[src/rtl/dieu_khien_ngay_thang_nam.sv]
// Date controller: BCD day/month/year with day-tick advance, button-driven field
// editing and per-field blink flags for the date display.
module dieu_khien_ngay_thang_nam #(
  parameter logic [7:0] INIT_NGAY  = 8'h01,
  parameter logic [7:0] INIT_THANG = 8'h01,
  parameter logic [7:0] INIT_NAM   = 8'h00
) (
  input  logic       clk,
  input  logic       rst_n,
  input  logic       tick_ngay,
  input  logic       btn_mode,
  input  logic       btn_up,
  input  logic       nhay,
  output logic [7:0] ngay,
  output logic [7:0] thang,
  output logic [7:0] nam,
  output logic       tat_ngay,
  output logic       tat_thang,
  output logic       tat_nam,
  output logic [1:0] che_do
);

  localparam logic [1:0] StRun      = 2'd0;
  localparam logic [1:0] StSetNgay  = 2'd1;
  localparam logic [1:0] StSetThang = 2'd2;
  localparam logic [1:0] StSetNam   = 2'd3;

  logic [7:0] ngay_q, ngay_d, thang_q, thang_d, nam_q, nam_d;
  logic [1:0] state_q, state_d;
  logic       phase_q, phase_d;
  logic       tat_ngay_q, tat_ngay_d, tat_thang_q, tat_thang_d, tat_nam_q, tat_nam_d;
  logic       nam_nhuan;
  logic [7:0] ngay_max;

  function automatic logic [7:0] bcd_inc(input logic [7:0] v);
    logic [3:0] tens;
    tens = v[7:4] + 4'd1;
    if (v[3:0] == 4'd9) return {tens, 4'd0};
    return {v[7:4], v[3:0] + 4'd1};
  endfunction

  // Leap test on BCD digits: year value divisible by 4.
  always_comb begin
    if (!nam_q[4]) nam_nhuan = (nam_q[3:0] inside {4'd0, 4'd4, 4'd8});
    else           nam_nhuan = (nam_q[3:0] inside {4'd2, 4'd6});
  end

  always_comb begin
    case (thang_q)
      8'h02:                      ngay_max = nam_nhuan ? 8'h29 : 8'h28;
      8'h04, 8'h06, 8'h09, 8'h11: ngay_max = 8'h30;
      default:                    ngay_max = 8'h31;
    endcase
  end

  always_comb begin
    ngay_d  = ngay_q;
    thang_d = thang_q;
    nam_d   = nam_q;
    state_d = state_q;
    phase_d = phase_q;
    case (state_q)
      StRun: begin
        if (tick_ngay) begin
          if (ngay_q == ngay_max) begin
            ngay_d = 8'h01;
            if (thang_q == 8'h12) begin
              thang_d = 8'h01;
              nam_d   = (nam_q == 8'h99) ? 8'h00 : bcd_inc(nam_q);
            end else begin
              thang_d = bcd_inc(thang_q);
            end
          end else begin
            ngay_d = bcd_inc(ngay_q);
          end
        end
        if (btn_mode) begin
          state_d = StSetNgay;
          phase_d = 1'b0;
        end
      end
      default: begin
        if (btn_mode) begin
          phase_d = 1'b0;
          if (state_q == StSetNam) begin
            state_d = StRun;
            // BCD ordering matches numeric ordering, so a plain compare clamps correctly.
            if (ngay_q > ngay_max) ngay_d = ngay_max;
          end else begin
            state_d = state_q + 2'd1;
          end
        end else begin
          if (btn_up) begin
            case (state_q)
              StSetNgay:  ngay_d  = (ngay_q == ngay_max) ? 8'h01 : bcd_inc(ngay_q);
              StSetThang: thang_d = (thang_q == 8'h12) ? 8'h01 : bcd_inc(thang_q);
              default:    nam_d   = (nam_q == 8'h99) ? 8'h00 : bcd_inc(nam_q);
            endcase
          end
          if (nhay) phase_d = ~phase_q;
        end
      end
    endcase
    tat_ngay_d  = (state_d == StSetNgay)  && phase_d;
    tat_thang_d = (state_d == StSetThang) && phase_d;
    tat_nam_d   = (state_d == StSetNam)   && phase_d;
  end

  always_ff @(posedge clk) begin
    if (!rst_n) begin
      ngay_q      <= INIT_NGAY;
      thang_q     <= INIT_THANG;
      nam_q       <= INIT_NAM;
      state_q     <= StRun;
      phase_q     <= 1'b0;
      tat_ngay_q  <= 1'b0;
      tat_thang_q <= 1'b0;
      tat_nam_q   <= 1'b0;
    end else begin
      ngay_q      <= ngay_d;
      thang_q     <= thang_d;
      nam_q       <= nam_d;
      state_q     <= state_d;
      phase_q     <= phase_d;
      tat_ngay_q  <= tat_ngay_d;
      tat_thang_q <= tat_thang_d;
      tat_nam_q   <= tat_nam_d;
    end
  end

  assign ngay      = ngay_q;
  assign thang     = thang_q;
  assign nam       = nam_q;
  assign tat_ngay  = tat_ngay_q;
  assign tat_thang = tat_thang_q;
  assign tat_nam   = tat_nam_q;
  assign che_do    = state_q;

endmodule
[config.mk]
export PLATFORM = asap7
export DESIGN_NAME = dieu_khien_ngay_thang_nam
export DESIGN_NICKNAME = d
export VERILOG_FILES = /design/src/rtl/dieu_khien_ngay_thang_nam.sv
export SDC_FILE = /design/constraint.sdc
export NUM_CORES = 1
export LEC_CHECK = 0
export BUFFER_PORTS_ARGS = -buffer_cell BUFx3_ASAP7_75t_R
export CORE_ASPECT_RATIO = 0.8
export CORE_MARGIN = 1
export CORE_UTILIZATION = 62
export CORNER = BC
export CTS_CLUSTER_SIZE = 24
export DETAILED_ROUTE_END_ITERATION = 10
export PLACE_DENSITY = 0.87
export RECOVER_POWER = 100
export SETUP_SLACK_MARGIN = 50.0
export SKIP_LAST_GASP = 1
export SLEW_MARGIN = 20
export SYNTH_ARGS = -nofsm -noshare
export SYNTH_HDL_FRONTEND = slang
export SYNTH_SLANG_ARGS = --single-unit
export TNS_END_PERCENT = 10
[constraint.sdc]
# times in ps, capacitances in fF
create_clock -name clk -period 610 [get_ports clk]
set_input_delay 30.5 -clock clk [delete_from_list [all_inputs] [get_ports clk]]
set_output_delay 30.5 -clock clk [all_outputs]
set_load 2 [all_outputs]
### After elaboration in Yosys (flattened, before gate mapping)

Cells that the tools add are included.

| storage, ports and cells | value |
|---|---|
| word-level logic and storage cells | 145 |
| input bits | 6 |
| output and inout port bits | 29 |
| register bits after elaboration | 30 |

| cells by class | value |
|---|---|
| order comparisons | 1 |
| equal/unequal tests | 31 |
| bitwise logic cells | 1 |
| $add $sub $neg | 7 |
| reduce and logical (&&, ||, !) cells | 22 |
| mux-type cells | 72 |

Operators with widths:

| cell | number |
|---|---|
| $mux W8 | 35 |
| $mux W1 | 32 |
| $add A4 B1 Y4 const B | 6 |
| $eq A4 B4 Y1 const B | 4 |
| $eq A8 B3 Y1 const B | 2 |
| $eq A8 B5 Y1 const B | 2 |
| $reduce_bool A3 Y1 | 5 |
| $reduce_and A7 Y1 | 2 |
| $pmux W5 S2 | 1 |
| $reduce_and A5 Y1 | 2 |
| $ne A3 B3 Y1 const B | 3 |
| $eq A2 B2 Y1 const B | 4 |
| $eq A4 B3 Y1 const B | 2 |
| $eq A8 B2 Y1 const B | 1 |
| $eq A8 B4 Y1 const B | 1 |
| $eq A8 B8 Y1 | 1 |
| $eq A8 B8 Y1 const B | 1 |
| $gt A8 B8 Y1 | 1 |
| $mux W2 | 4 |
| $reduce_and A8 Y1 | 1 |
| $ne A2 B2 Y1 const B | 3 |
| $ne A3 B1 Y1 const B | 2 |
| $reduce_and A6 Y1 | 1 |
| $reduce_bool A2 Y1 | 3 |
| 11 further kinds | 15 |

### Logic depth before layout (Yosys ltp)

Gate-level depths: netlist (run 1).

| logic depth | value |
|---|---|
| depth in word-level cells | 15 |
| depth in mapped cells | 10 |
| gate-level depth less buffers | 8 |

### Least setup slack after synthesis (run 1)

OpenSTA, ideal clock, no wires.

| timing | value |
|---|---|
| kind | register to register |
| start | reg thang_q[4], in the netlist thang[4] |
| end | reg ngay_q[1], in the netlist ngay[1] |
| cell stages (with the launch flop) | 11 |
| library setup time | 15.4 ps |
| setup slack | 337.8 ps |
| data arrival time | 256.9 ps |
| period minus slack after synthesis | 272.2 ps |
| required time | 594.6 ps |
| path buffers | 2 |
| path through | DFFHQNx1 -> BUFx6f -> AND4x1 -> AND5x1 -> AOI22x1 -> OR3x2 -> OR3x2 -> AO32x1 -> BUFx6f -> NAND2x1 -> AND4x2 |

| between the ends | value |
|---|---|
| cells in the longest elaborated chain, start to end | 9 |
| elaborated cells on any way between the ends | 18 |
| classes of those cells | order compare: 1; eq/ne: 7; mux: 8; reduce/logical: 2 |

Ends and longest elaborated chain:

| what | line | source |
|---|---|---|
| from (decl) | 28 | `logic [7:0] ngay_q, ngay_d, thang_q, thang_d, nam_q, nam_d;` |
| from (signal assigned) | 121 | `thang_q <= thang_d;` |
| $eq A8 B3 Y1, or another cell as far along | 49 | `case (thang_q)` |
| $reduce_or A4 Y1 | 49 |  |
| $pmux W5 S2 * | 49 |  |
| parallel branches: the longest is 6 deep, another holds $gt A8 B8 Y1 | -- |  |
| to (signal assigned) | 120 | `ngay_q <= ngay_d;` |
| to (decl) | 28 |  |

Every way passes the cells marked *. The select of a mux whose other input is x is not followed.
A chain may end at the register's enable or synchronous reset.

### Worst setup path after layout (run 1)

| timing | value |
|---|---|
| start | reg thang_q[0], in the netlist thang[0] |
| end | reg ngay_q[1], in the netlist ngay[1] |

The elaborated chain is that of the path after synthesis.

==> metrics.md, run 1 <==
| Metric | Value |
|---|---|
| RD Place Congestion | `0.557` |
| Area contributors post-synth | `DFFHQNx1 29%, AND2x2 6.9%, AND3x1 5.4%` |
| Post-CTS Setup Bufs | `0` |
| XOR/XNOR share of the synthesized area | `3.14%` |
| Global Route Usage Sum | `8.77%` |
| Worst r2r dst | `ngay[1]` |
| Total CTS buffers | `5` |
| FF-to-FF Start | `thang[0]` |
| Root cell of the clock tree | `BUFx2` |
| Post-synth top cells | `30 x DFFHQNx1, 27 x INVx1, 24 x AND2x2` |
| CTS tree | `built` |
| Effective utilization at floorplan | `approximately 66%` |
| Average wire per standard cell | `1.80 µm` |
| Top-Level Pins | `35` |
| Count of final setup violators | `0` |
| Netlist Area Pre-Place | `30.6 µm²` |
| Syn Nets | `roughly 270` |
| Setup TNS | `0 ps` |
| Wirelength, routed | `593 µm` |
| FFs w/ async S/R, synth | `0%` |
| Share of the synthesized area in the top cell type | `28.6%` |
| Critical path origin | `thang[0]` |
| Share of layout cells above drive strength 1 | `between 30% and 40%` |
| 1st-pass router iterations | `4` |
| Clock slew at reported path FFs | `22 ps` |
| Final period util | `49.8%` |
| Worst Setup End Kind | `register` |
| Synth area leader | `DFFHQNx1` |
| Synth Warn # | `1` |
| CP max-delay cell | `DFFHQNx1` |
| Compound-Gate Fraction of Synth Area | `between 20% and 30%` |
| Area share of and/or/nand/nor cells after synthesis | `34.9%` |
| Antenna cell count | `0` |
| First-pass GRT wire length | `948 µm` |
| Max IR drop VDD | `between 0.002 and 0.0025 V` |
| Die W | `9.86 µm` |
| Tot Pwr | `0.177 mW` |
| H-tree level count | `2` |
| Core Rows | `22` |
| Slew Viols, Final | `0` |
| RSZ-0062 raised after global routing | `no` |
| MaxCap Viol Count | `0` |
| Seq/Total Area, Yosys | `28.6%` |
| R2R depth | `8` |
| Pin count of the biggest net entering global routing | `40` |
| Critical path peak fanout | `8` |
| Worst Hold Path EP | `tat_nam` |
| Detail Placement HPWL | `441 µm` |
| DRT antenna net count | `0` |
| Filler cells | `around 260` |
| Largest family of logic cells by synthesized area | `simple AND/OR/NAND/NOR gates` |
| Yosys reg bits | `30` |
| Worst slew margin | `76.6%` |
| Fin nets | `roughly 290` |
| CTS Buffer Depth | `2` |
| Die height | `8.29 µm` |
| Post-synthesis adder-cell area fraction | `0%` |
| Status | `completed` |
| CP Launch Type | `register` |
| Via count | `2441` |
| Start point of the worst hold path | `btn_mode` |
| Critical path, cell by cell | `INVx1 > AND3x1 > OA31x2 > AOI21x1 > OR3x1 > AO32x1 > NAND2x1 > AND4x2` |
| Worst-Skew Late Latency | `37 ps` |
| Critical path's largest stage delay | `58 ps` |
| Worst EP required | `between 600 and 700 ps` |
| Final Critical Period | `304 ps` |
| Vias per inst | `7.40` |
| PwrDens | `roughly 5200 mW/mm²` |
| Arrival time worst endpoint | `332 ps` |
| Post-route DRC violation count | `0` |
| Reg2Reg Setup Slack | `306 ps` |
| Worst Hold Class | `in2reg` |
| Worst-Margin Slew | `74.8 ps` |
| GRT overflow | `0` |
| Max Freq | `3.29 GHz` |
| Setup CP Type | `reg2reg` |
| Leakage | `22.8 nW` |
| CTS Hold Bufs | `0` |
| P&R area growth vs syn | `10.5%` |
| Post-cts resize count | `0` |
| Core area | `46.5 µm²` |
| Number of global-route vias before repair | `2157` |
| WHS Path Cells | `3` |
| Die footprint | `81.7 µm²` |
| Gate count of the mapped netlist | `260` |
| Syn_area_per_cell | `0.118 µm²` |
| Sink Count | `30` |
| Yosys cell types | `34` |
| Final hold vios | `0` |
| Setup Skew | `3.13 ps` |
| Dominant cell by count in the synthesized netlist | `DFFHQNx1` |
| Initial DRC count | `98` |
| Dominant synthesized flop cell | `DFFHQNx1` |
| IO Port Bufs | `34` |
-- state kept, by name (all words and copies together), names as in the netlist --
name       cells
nam            8
ngay           8
thang          8
che_do         2
phase_q        1
tat_nam        1
tat_ngay       1
tat_thang      1
-- cell usage in the layout (no fill, tap or decap), types with 2 or more instances in the layout --
cell	instances
AND4x1	6
AOI21x1	7
DFFHQNx1	30
INVx1	32
XNOR2x2	5
NOR3x1	2
AND5x1	9
OR5x1	2
AND2x2	24
BUFx2	30
AND3x1	20
NOR2x1	9
NAND3x1	2
OA21x2	13
OR4x1	7
OA211x2	7
OR2x2	5
OR3x1	10
OA31x2	3
AO32x1	8
AO31x2	2
NAND2x1	14
BUFx3	10
AO21x1	17
OAI21x1	4
-- per-stage QoR --
stage | area (µm²) | cells | hold slack [ps] | utilization [%] | setup WS, ps
after floorplan | 30.6 | 260 | 38.4 | - | 338
after global placement | 33.5 | 322 | 53.6 | 72.0 | 318
after detailed placement | 33.5 | 322 | 53.8 | 72.0 | 314
after CTS | 34.3 | 330 | 14.4 | 73.7 | 316
after global routing | 33.8 | 330 | 14.4 | 72.8 | 301
final | 33.8 | 330 | 15.1 | 72.8 | 306
-- power by group --
group / internal, mW / total, mW / switching (mW)
Combinational: 0.0187 / 0.0405 / 0.0218
Clock: 0.0280 / 0.0543 / 0.0263
Sequential: 0.0776 / 0.0822 / 0.00453
-- cell families (layout without fill, tap and decap cells) --
group                  Yosys count  in the layout
XOR/XNOR                         6              6
flip-flops                      30             30
buffers and inverters           48             74
AND/OR/NAND/NOR                112            112
AO/OA/AOI/OAI                   64             64
-- critical path, delay by kind of cell, from the launching register on --
family	cells	cell delay [ps]
AOI/OAI and AO/OA	3	92
and+or+nand+nor	4	120
buffers and inverters	1	23
DFF	1	58
-- worst max path at each step --
stage | slack [ps] | cells past startpoint | end
floorplan | 338 | 10 | ngay[1]
global placement | 318 | 8 | ngay[1]
detailed placement | 314 | 8 | ngay[1]
CTS | 316 | 8 | ngay[1]
global route | 301 | 8 | ngay[1]
finish | 306 | 8 | ngay[1]
-- per-layer routing --
| layer | up-vias | GRT usage (%) | wire [µm] | share of wire [%] |
|---|---|---|---|---|
| M5 | 0 | 2.02 | 12 | 2.0 |
| M6 | 0 | 0 | 0 | 0 |
| M3 | 177 | 15.7 | 265 | 45 |
| M1 | 974 | - | - | - |
| M2 | 1269 | 21.6 | 239 | 40 |
| M7 | - | 0 | 0 | 0 |
| M4 | 21 | 3.45 | 75 | 13 |
-- layout make-up --
class | instances | area (µm²) | area share (%)
sequential | 30 | 8.75 | 25.9
inverter | 32 | 1.40 | 4.14
clock buffer | 8 | 0.787 | 2.33
timing repair buffer | 34 | 2.62 | 7.76
multi-input combinational | 182 | 19.0 | 56.1
tap | 44 | 1.28 | 3.79
No activity file was read; power rests on OpenSTA's default activity.
==> run 2, diff against run 1 <==
- CORE_UTILIZATION: 62 -> 52
- PLACE_DENSITY: 0.87 -> 0.78
- clock period: 610 -> 272 ps (I/O delays scaled with it)
==> metrics.md, run 2 (same netlist as run 1, synthesis figures left out) <==
| Metric | Value |
|---|---|
| Worst r2r dst | `thang[2] (was ngay[1])` |
| Status | `completed (unchanged)` |
| Area taken by multi-input logic gates | `19.3 µm² (was 19.0 µm²)` |
| Commonest non-fill, non-tap cells in the layout | `42 x BUFx3, 36 x BUFx2, 30 x DFFHQNx1 (was 32 x INVx1, 30 x DFFHQNx1, 30 x BUFx2)` |
| Antenna cell count | `0 (unchanged)` |
| Max Freq | `3.83 GHz (was 3.29 GHz)` |
| Final period util | `96.1% (was 49.8%)` |
| Slew Viols, Final | `0 (unchanged)` |
| Worst Hold Class | `in2reg (unchanged)` |
| Worst slew margin | `75.0% (was 76.6%)` |
| First-pass GRT wire length | `1110 µm (was 948 µm)` |
| Effective utilization at floorplan | `53.2% (was 65.8%)` |
| Count of final setup violators | `0 (unchanged)` |
| Final hold slack | `2.69 ps (was 15.1 ps)` |
| Average wire per standard cell | `1.86 µm (was 1.80 µm)` |
| Internal | `0.330 mW (was 0.124 mW)` |
| Reg area | `8.75 µm² (unchanged)` |
| Worst-Skew Late Latency | `38 ps (was 37 ps)` |
| Final Critical Period | `261 ps (was 304 ps)` |
| IO Port Bufs | `34 (unchanged)` |
| Max IR drop VDD | `0.00385 V (was 0.00206 V)` |
| Via count | `2758 (was 2441)` |
| Pin count of the biggest net entering global routing | `40 (unchanged)` |
| FF-to-FF Start | `thang[1] (was thang[0])` |
| Logic gate share of total power | `23.0% (was 22.9%)` |
| Sw frac | `27.9% (was 29.7%)` |
| Clock power share | `37.4% (was 30.7%)` |
| Setup Skew | `3.17 ps (was 3.13 ps)` |
| Critical path peak fanout | `7 (was 8)` |
| R2R depth | `9 (was 8)` |
| Wirelength, routed | `702 µm (was 593 µm)` |
| Most common cell after layout, fill and taps aside | `BUFx3 (was INVx1)` |
| DRT antenna net count | `0 (unchanged)` |
| Vias per inst | `7.32 (was 7.40)` |
| Core Rows | `25 (was 22)` |
| RSZ-0062 raised after global routing | `yes (was no)` |
| Util after Layout | `66.5% (was 72.8%)` |
| MaxCap Viol Count | `0 (unchanged)` |
| Worst Setup End Kind | `register (unchanged)` |
| Critical path, cell by cell | `AND2x2 > AND3x2 > OA31x2 > AOI21x1 > BUFx3 > OA31x2 > OR4x1 > XNOR2x2 > AND2x2 (was INVx1 > AND3x1 > OA31x2 > AOI21x1 > OR3x1 > AO32x1 > NAND2x1 > AND4x2)` |
| Tot Pwr | `0.458 mW (was 0.177 mW)` |
| Die height | `8.86 µm (was 8.29 µm)` |
| Setup TNS | `0 ps (unchanged)` |
| Die footprint | `93.8 µm² (was 81.7 µm²)` |
| Number of global-route vias before repair | `2495 (was 2157)` |
| Fin nets | `332 (was 291)` |
| Setup CP Type | `reg2reg (unchanged)` |
| Worst EP required | `305 ps (was 638 ps)` |
| Sink Count | `30 (unchanged)` |
| Detail Placement HPWL | `476 µm (was 441 µm)` |
| Leakage | `28.8 nW (was 22.8 nW)` |
| Final hold vios | `0 (unchanged)` |
| PwrDens | `12000 mW/mm² (was 5230 mW/mm²)` |
| CP endpoint | `thang[2] (was ngay[1])` |
| Initial DRC count | `73 (was 98)` |
| Total CTS buffers | `5 (unchanged)` |
| Top-Level Pins | `35 (unchanged)` |
| CTS tree | `built (unchanged)` |
| Global Route Usage Sum | `9.05% (was 8.77%)` |
| Filler cells | `334 (was 255)` |
| Critical path origin | `thang[1] (was thang[0])` |
| CTS Buffer Depth | `2 (unchanged)` |
| Share of layout cells above drive strength 1 | `48.0% (was 36.7%)` |
| P&R area growth vs syn | `25.1% (was 10.5%)` |
| Root cell of the clock tree | `BUFx2 (unchanged)` |
| 1st-pass router iterations | `4 (unchanged)` |
| Reg2Reg Setup Slack | `11 ps (was 306 ps)` |
| Clock slew at reported path FFs | `24 ps (was 22 ps)` |
| Critical path's largest stage delay | `58 ps (about the same)` |
| Post-route DRC violation count | `0 (unchanged)` |
| Core area | `57.6 µm² (was 46.5 µm²)` |
| H-tree level count | `2 (unchanged)` |
| Die W | `10.6 µm (was 9.86 µm)` |
| Net switching power | `0.128 mW (was 0.0526 mW)` |
| CP Launch Type | `register (unchanged)` |
| CP max-delay cell | `DFFHQNx1 (unchanged)` |
| RD Place Congestion | `0.536 (was 0.557)` |
| Worst-Margin Slew | `80.1 ps (was 74.8 ps)` |
| Arrival time worst endpoint | `294 ps (was 332 ps)` |
| GRT overflow | `0 (unchanged)` |
| Reg power frac | `39.6% (was 46.4%)` |
==> run 2: area by class of cell <==
class / instances / share of cell area [%]
clock buffer: 8 / 3.01
timing repair buffer: 75 / 16.1
tap: 50 / 3.81
inverter: 32 / 3.81
sequential: 30 / 22.8
multi-input combinational: 182 / 50.4
==> run 2: metal layers <==
layer | share of wire (%) | wire [µm] | global-route usage (%)
M7 | 0 | 0 | 0
M6 | 0 | 0 | 0
M5 | 2.6 | 18 | 2.03
M4 | 12 | 82 | 3.12
M3 | 48 | 334 | 17.5
M2 | 38 | 267 | 21.1
==> run 2: power by group through the flow <==
stage	sequential [mW]	clock [mW]	combinational [mW]
after global routing	0.182	0.177	0.108
after global placement	0.188	0	0.103
after detailed placement	0.188	0	0.103
final	0.181	0.171	0.105
after floorplan	0.186	0	0.0833
after CTS	0.181	0.171	0.105
==> run 2: how the worst min path moves through the flow <==
| stage | startpoint | endpoint | slack (ps) | cells after the start |
|---|---|---|---|---|
| after CTS | nhay | tat_nam | 3 | 3 |
| after floorplan | btn_mode | tat_nam | 21 | 2 |
| after global routing | nhay | tat_nam | 3 | 3 |
| after detailed placement | btn_mode | che_do[0] | 40 | 3 |
| final | nhay | tat_nam | 3 | 3 |
| after global placement | btn_mode | tat_nam | 39 | 3 |
==> run 2: stage by stage <==
step | cells | area [µm²] | worst slack [ps]
2_1_floorplan | 260 | 30.7 | 1.12
3_3_place_gp | 353 | 36.0 | 6.39
3_5_place_dp | 353 | 36.0 | 4.15
4_1_cts | 375 | 38.5 | 18.8
5_1_grt | 377 | 38.3 | 5.01
6_report | 377 | 38.3 | 10.6
==> run 2: worst max-delay path, delay by kind of cell (launching register included) <==
family / cells / cell delay, ps
simple gates: 4 / 90
compound gates: 3 / 65
flops: 1 / 58
xor+xnor: 1 / 22
buf+inv: 1 / 18
==> run 2: repair_timing <==
action	4_1_cts	5_1_grt
hold buffers	1	0
pin swaps	15	9
endpoints found under the hold margin	2	0
setup buffers	13	2
setup endpoints to repair	24	24
gates resized for setup	4	1
==> run 3, diff against run 2 <==
==> constraint.sdc (replaced) <==
# times in ps, capacitances in fF
create_clock -name clk -period 272 [get_ports clk]
set_input_delay 27.2 -clock clk [delete_from_list [all_inputs] [get_ports clk]]
set_output_delay 27.2 -clock clk [all_outputs]
set_load 2 [all_outputs]
==> metrics.md, run 3 (same netlist as run 1, synthesis figures left out) <==
| Metric | Value |
|---|---|
| Share of layout cells above drive strength 1 | `47.9% (was 48.0%)` |
| Via count | `2719 (was 2758)` |
| Reg power frac | `39.6% (about the same)` |
| IO Port Bufs | `34 (unchanged)` |
| Core Rows | `25 (unchanged)` |
| Worst Setup End Kind | `register (unchanged)` |
| Fin nets | `331 (was 332)` |
| Util after Layout | `66.4% (was 66.5%)` |
| PwrDens | `12000 mW/mm² (about the same)` |
| Worst-Skew Late Latency | `38 ps (about the same)` |
| DRT antenna net count | `0 (unchanged)` |
| Max IR drop VDD | `0.00385 V (about the same)` |
| Worst EP required | `305 ps (about the same)` |
| H-tree level count | `2 (unchanged)` |
| GRT overflow | `0 (unchanged)` |
| Final period util | `95.8% (was 96.1%)` |
| Top-Level Pins | `35 (unchanged)` |
| Routed wl M4 | `81 µm (was 82 µm)` |
| Global Route Usage Sum | `9.05% (unchanged)` |
| Core area | `57.6 µm² (unchanged)` |
| Average wire per standard cell | `1.86 µm (about the same)` |
| Start point of the worst hold path | `btn_mode (was nhay)` |
| Tot Pwr | `0.458 mW (about the same)` |
| Wirelength, routed | `699 µm (was 702 µm)` |
| Commonest non-fill, non-tap cells in the layout | `42 x BUFx3, 35 x BUFx2, 30 x DFFHQNx1 (was 42 x BUFx3, 36 x BUFx2, 30 x DFFHQNx1)` |
| Slew Viols, Final | `0 (unchanged)` |
| Net switching power | `0.128 mW (about the same)` |
| Setup Skew | `2.66 ps (was 3.17 ps)` |
| CTS Hold Bufs | `0 (was 1)` |
| Internal | `0.330 mW (about the same)` |
| Post-route cell area | `38.2 µm² (was 38.3 µm²)` |
| Post-route DRC violation count | `0 (unchanged)` |
| CTS Buffer Depth | `2 (unchanged)` |
| CP Launch Type | `register (unchanged)` |
| Total CTS buffers | `5 (unchanged)` |
| 1st-pass router iterations | `3 (was 4)` |
| Antenna cell count | `0 (unchanged)` |
| Setup TNS | `0 ps (unchanged)` |
| Count of final setup violators | `0 (unchanged)` |
| Pin count of the biggest net entering global routing | `40 (unchanged)` |
| Detail Placement HPWL | `476 µm (unchanged)` |
| Layout Cells excl Fill | `376 (was 377)` |
| Worst slew margin | `74.7% (was 75.0%)` |
| Dpl cells | `353 (unchanged)` |
| Logic gate share of total power | `22.9% (was 23.0%)` |
| P&R area growth vs syn | `24.9% (was 25.1%)` |
| First-pass GRT wire length | `1110 µm (about the same)` |
| Sw frac | `28.0% (was 27.9%)` |
| Clock power share | `37.5% (was 37.4%)` |
| Wl on M2 | `268 µm (was 267 µm)` |
| RD Place Congestion | `0.536 (unchanged)` |
| M3 WL | `331 µm (was 334 µm)` |
| MaxCap Viol Count | `0 (unchanged)` |
| Worst slack at placement | `4.15 ps (unchanged)` |
| Worst-Margin Slew | `80.9 ps (was 80.1 ps)` |
| Number of global-route vias before repair | `2497 (was 2495)` |
| Arrival time worst endpoint | `293 ps (was 294 ps)` |
| Leakage | `28.8 nW (about the same)` |
| Most common cell after layout, fill and taps aside | `BUFx3 (unchanged)` |
| Setup CP Type | `reg2reg (unchanged)` |
| Die W | `10.6 µm (unchanged)` |
| Max Freq | `3.84 GHz (was 3.83 GHz)` |
| Initial DRC count | `68 (was 73)` |
| Final hold vios | `0 (unchanged)` |
| Vias per inst | `7.23 (was 7.32)` |
| Final Critical Period | `261 ps (about the same)` |
| Critical path origin | `thang[1] (unchanged)` |
| Clock slew at reported path FFs | `24 ps (about the same)` |
| CTS tree | `built (unchanged)` |
| RSZ-0062 raised after global routing | `yes (unchanged)` |
| Die footprint | `93.8 µm² (unchanged)` |
| Sink Count | `30 (unchanged)` |
| Die height | `8.86 µm (unchanged)` |
| Top Layer Used | `M5 (unchanged)` |
| Final hold slack | `10.9 ps (was 2.69 ps)` |
| FF-to-FF Start | `thang[1] (unchanged)` |
| Dpl cell area | `36.0 µm² (unchanged)` |
| Status | `completed (unchanged)` |
| Root cell of the clock tree | `BUFx2 (unchanged)` |
| Final WS setup | `11.5 ps (was 10.6 ps)` |
| Critical path peak fanout | `8 (was 7)` |
| Worst Hold Class | `in2reg (unchanged)` |
| Effective utilization at floorplan | `53.2% (unchanged)` |
[run 3: cell count changes in the layout (fill, tap and decap cells not counted)]
| cell | previous run | this run |
|---|---|---|
| BUFx2 | 36 | 35 |
[run 3: repair_timing]
item                                    in CTS  in global routing
setup buffers                               13                  2
resized for setup                            4                  1
hold endpoints to repair                     0                  0
endpoints found under the setup margin      24                 24
pin swaps                                   15                  9
[run 3: power by group through the flow]
stage	Sequential (mW)	Clock [mW]	Combinational (mW)
4_1_cts	0.181	0.171	0.105
2_1_floorplan	0.186	0	0.0833
3_3_place_gp	0.188	0	0.103
3_5_place_dp	0.188	0	0.103
6_report	0.181	0.172	0.105
5_1_grt	0.182	0.177	0.108
[run 3: path summary, 6_finish.rpt]
path | to | slack, ps | cells after the start
max | nam[2] | 11 | 9
min | che_do[0] | 11 | 3
max reg2reg | nam[2] | 11 | 9
min reg2reg | ngay[6] | 56 | 2
[run 3: layer usage]
metal / GRT usage (%) / up-vias
M6: 0 / 0
M5: 2.03 / 0
M4: 3.12 / 24
M1: - / 1054
M7: 0 / -
M2: 21.0 / 1453
M3: 17.6 / 188
[run 3: final cells by class]
type	instances	area, µm²
Fill cell	332	19.4
Inverter	32	1.46
Sequential cell	30	8.75
Timing Repair Buffer	74	6.11
Multi-Input combinational cell	182	19.3
Tap cell	50	1.46
Clock buffer	8	1.15
[run 3: critical path, stage by stage, from the launching register on]
cell      delay, ps
DFFHQNx1         57
INVx2            16
AND5x2           31
AOI22x1          14
OR3x2            27
OR3x2            26
BUFx6f           14
OAI21x1          21
AND5x1           34
AO21x1           13
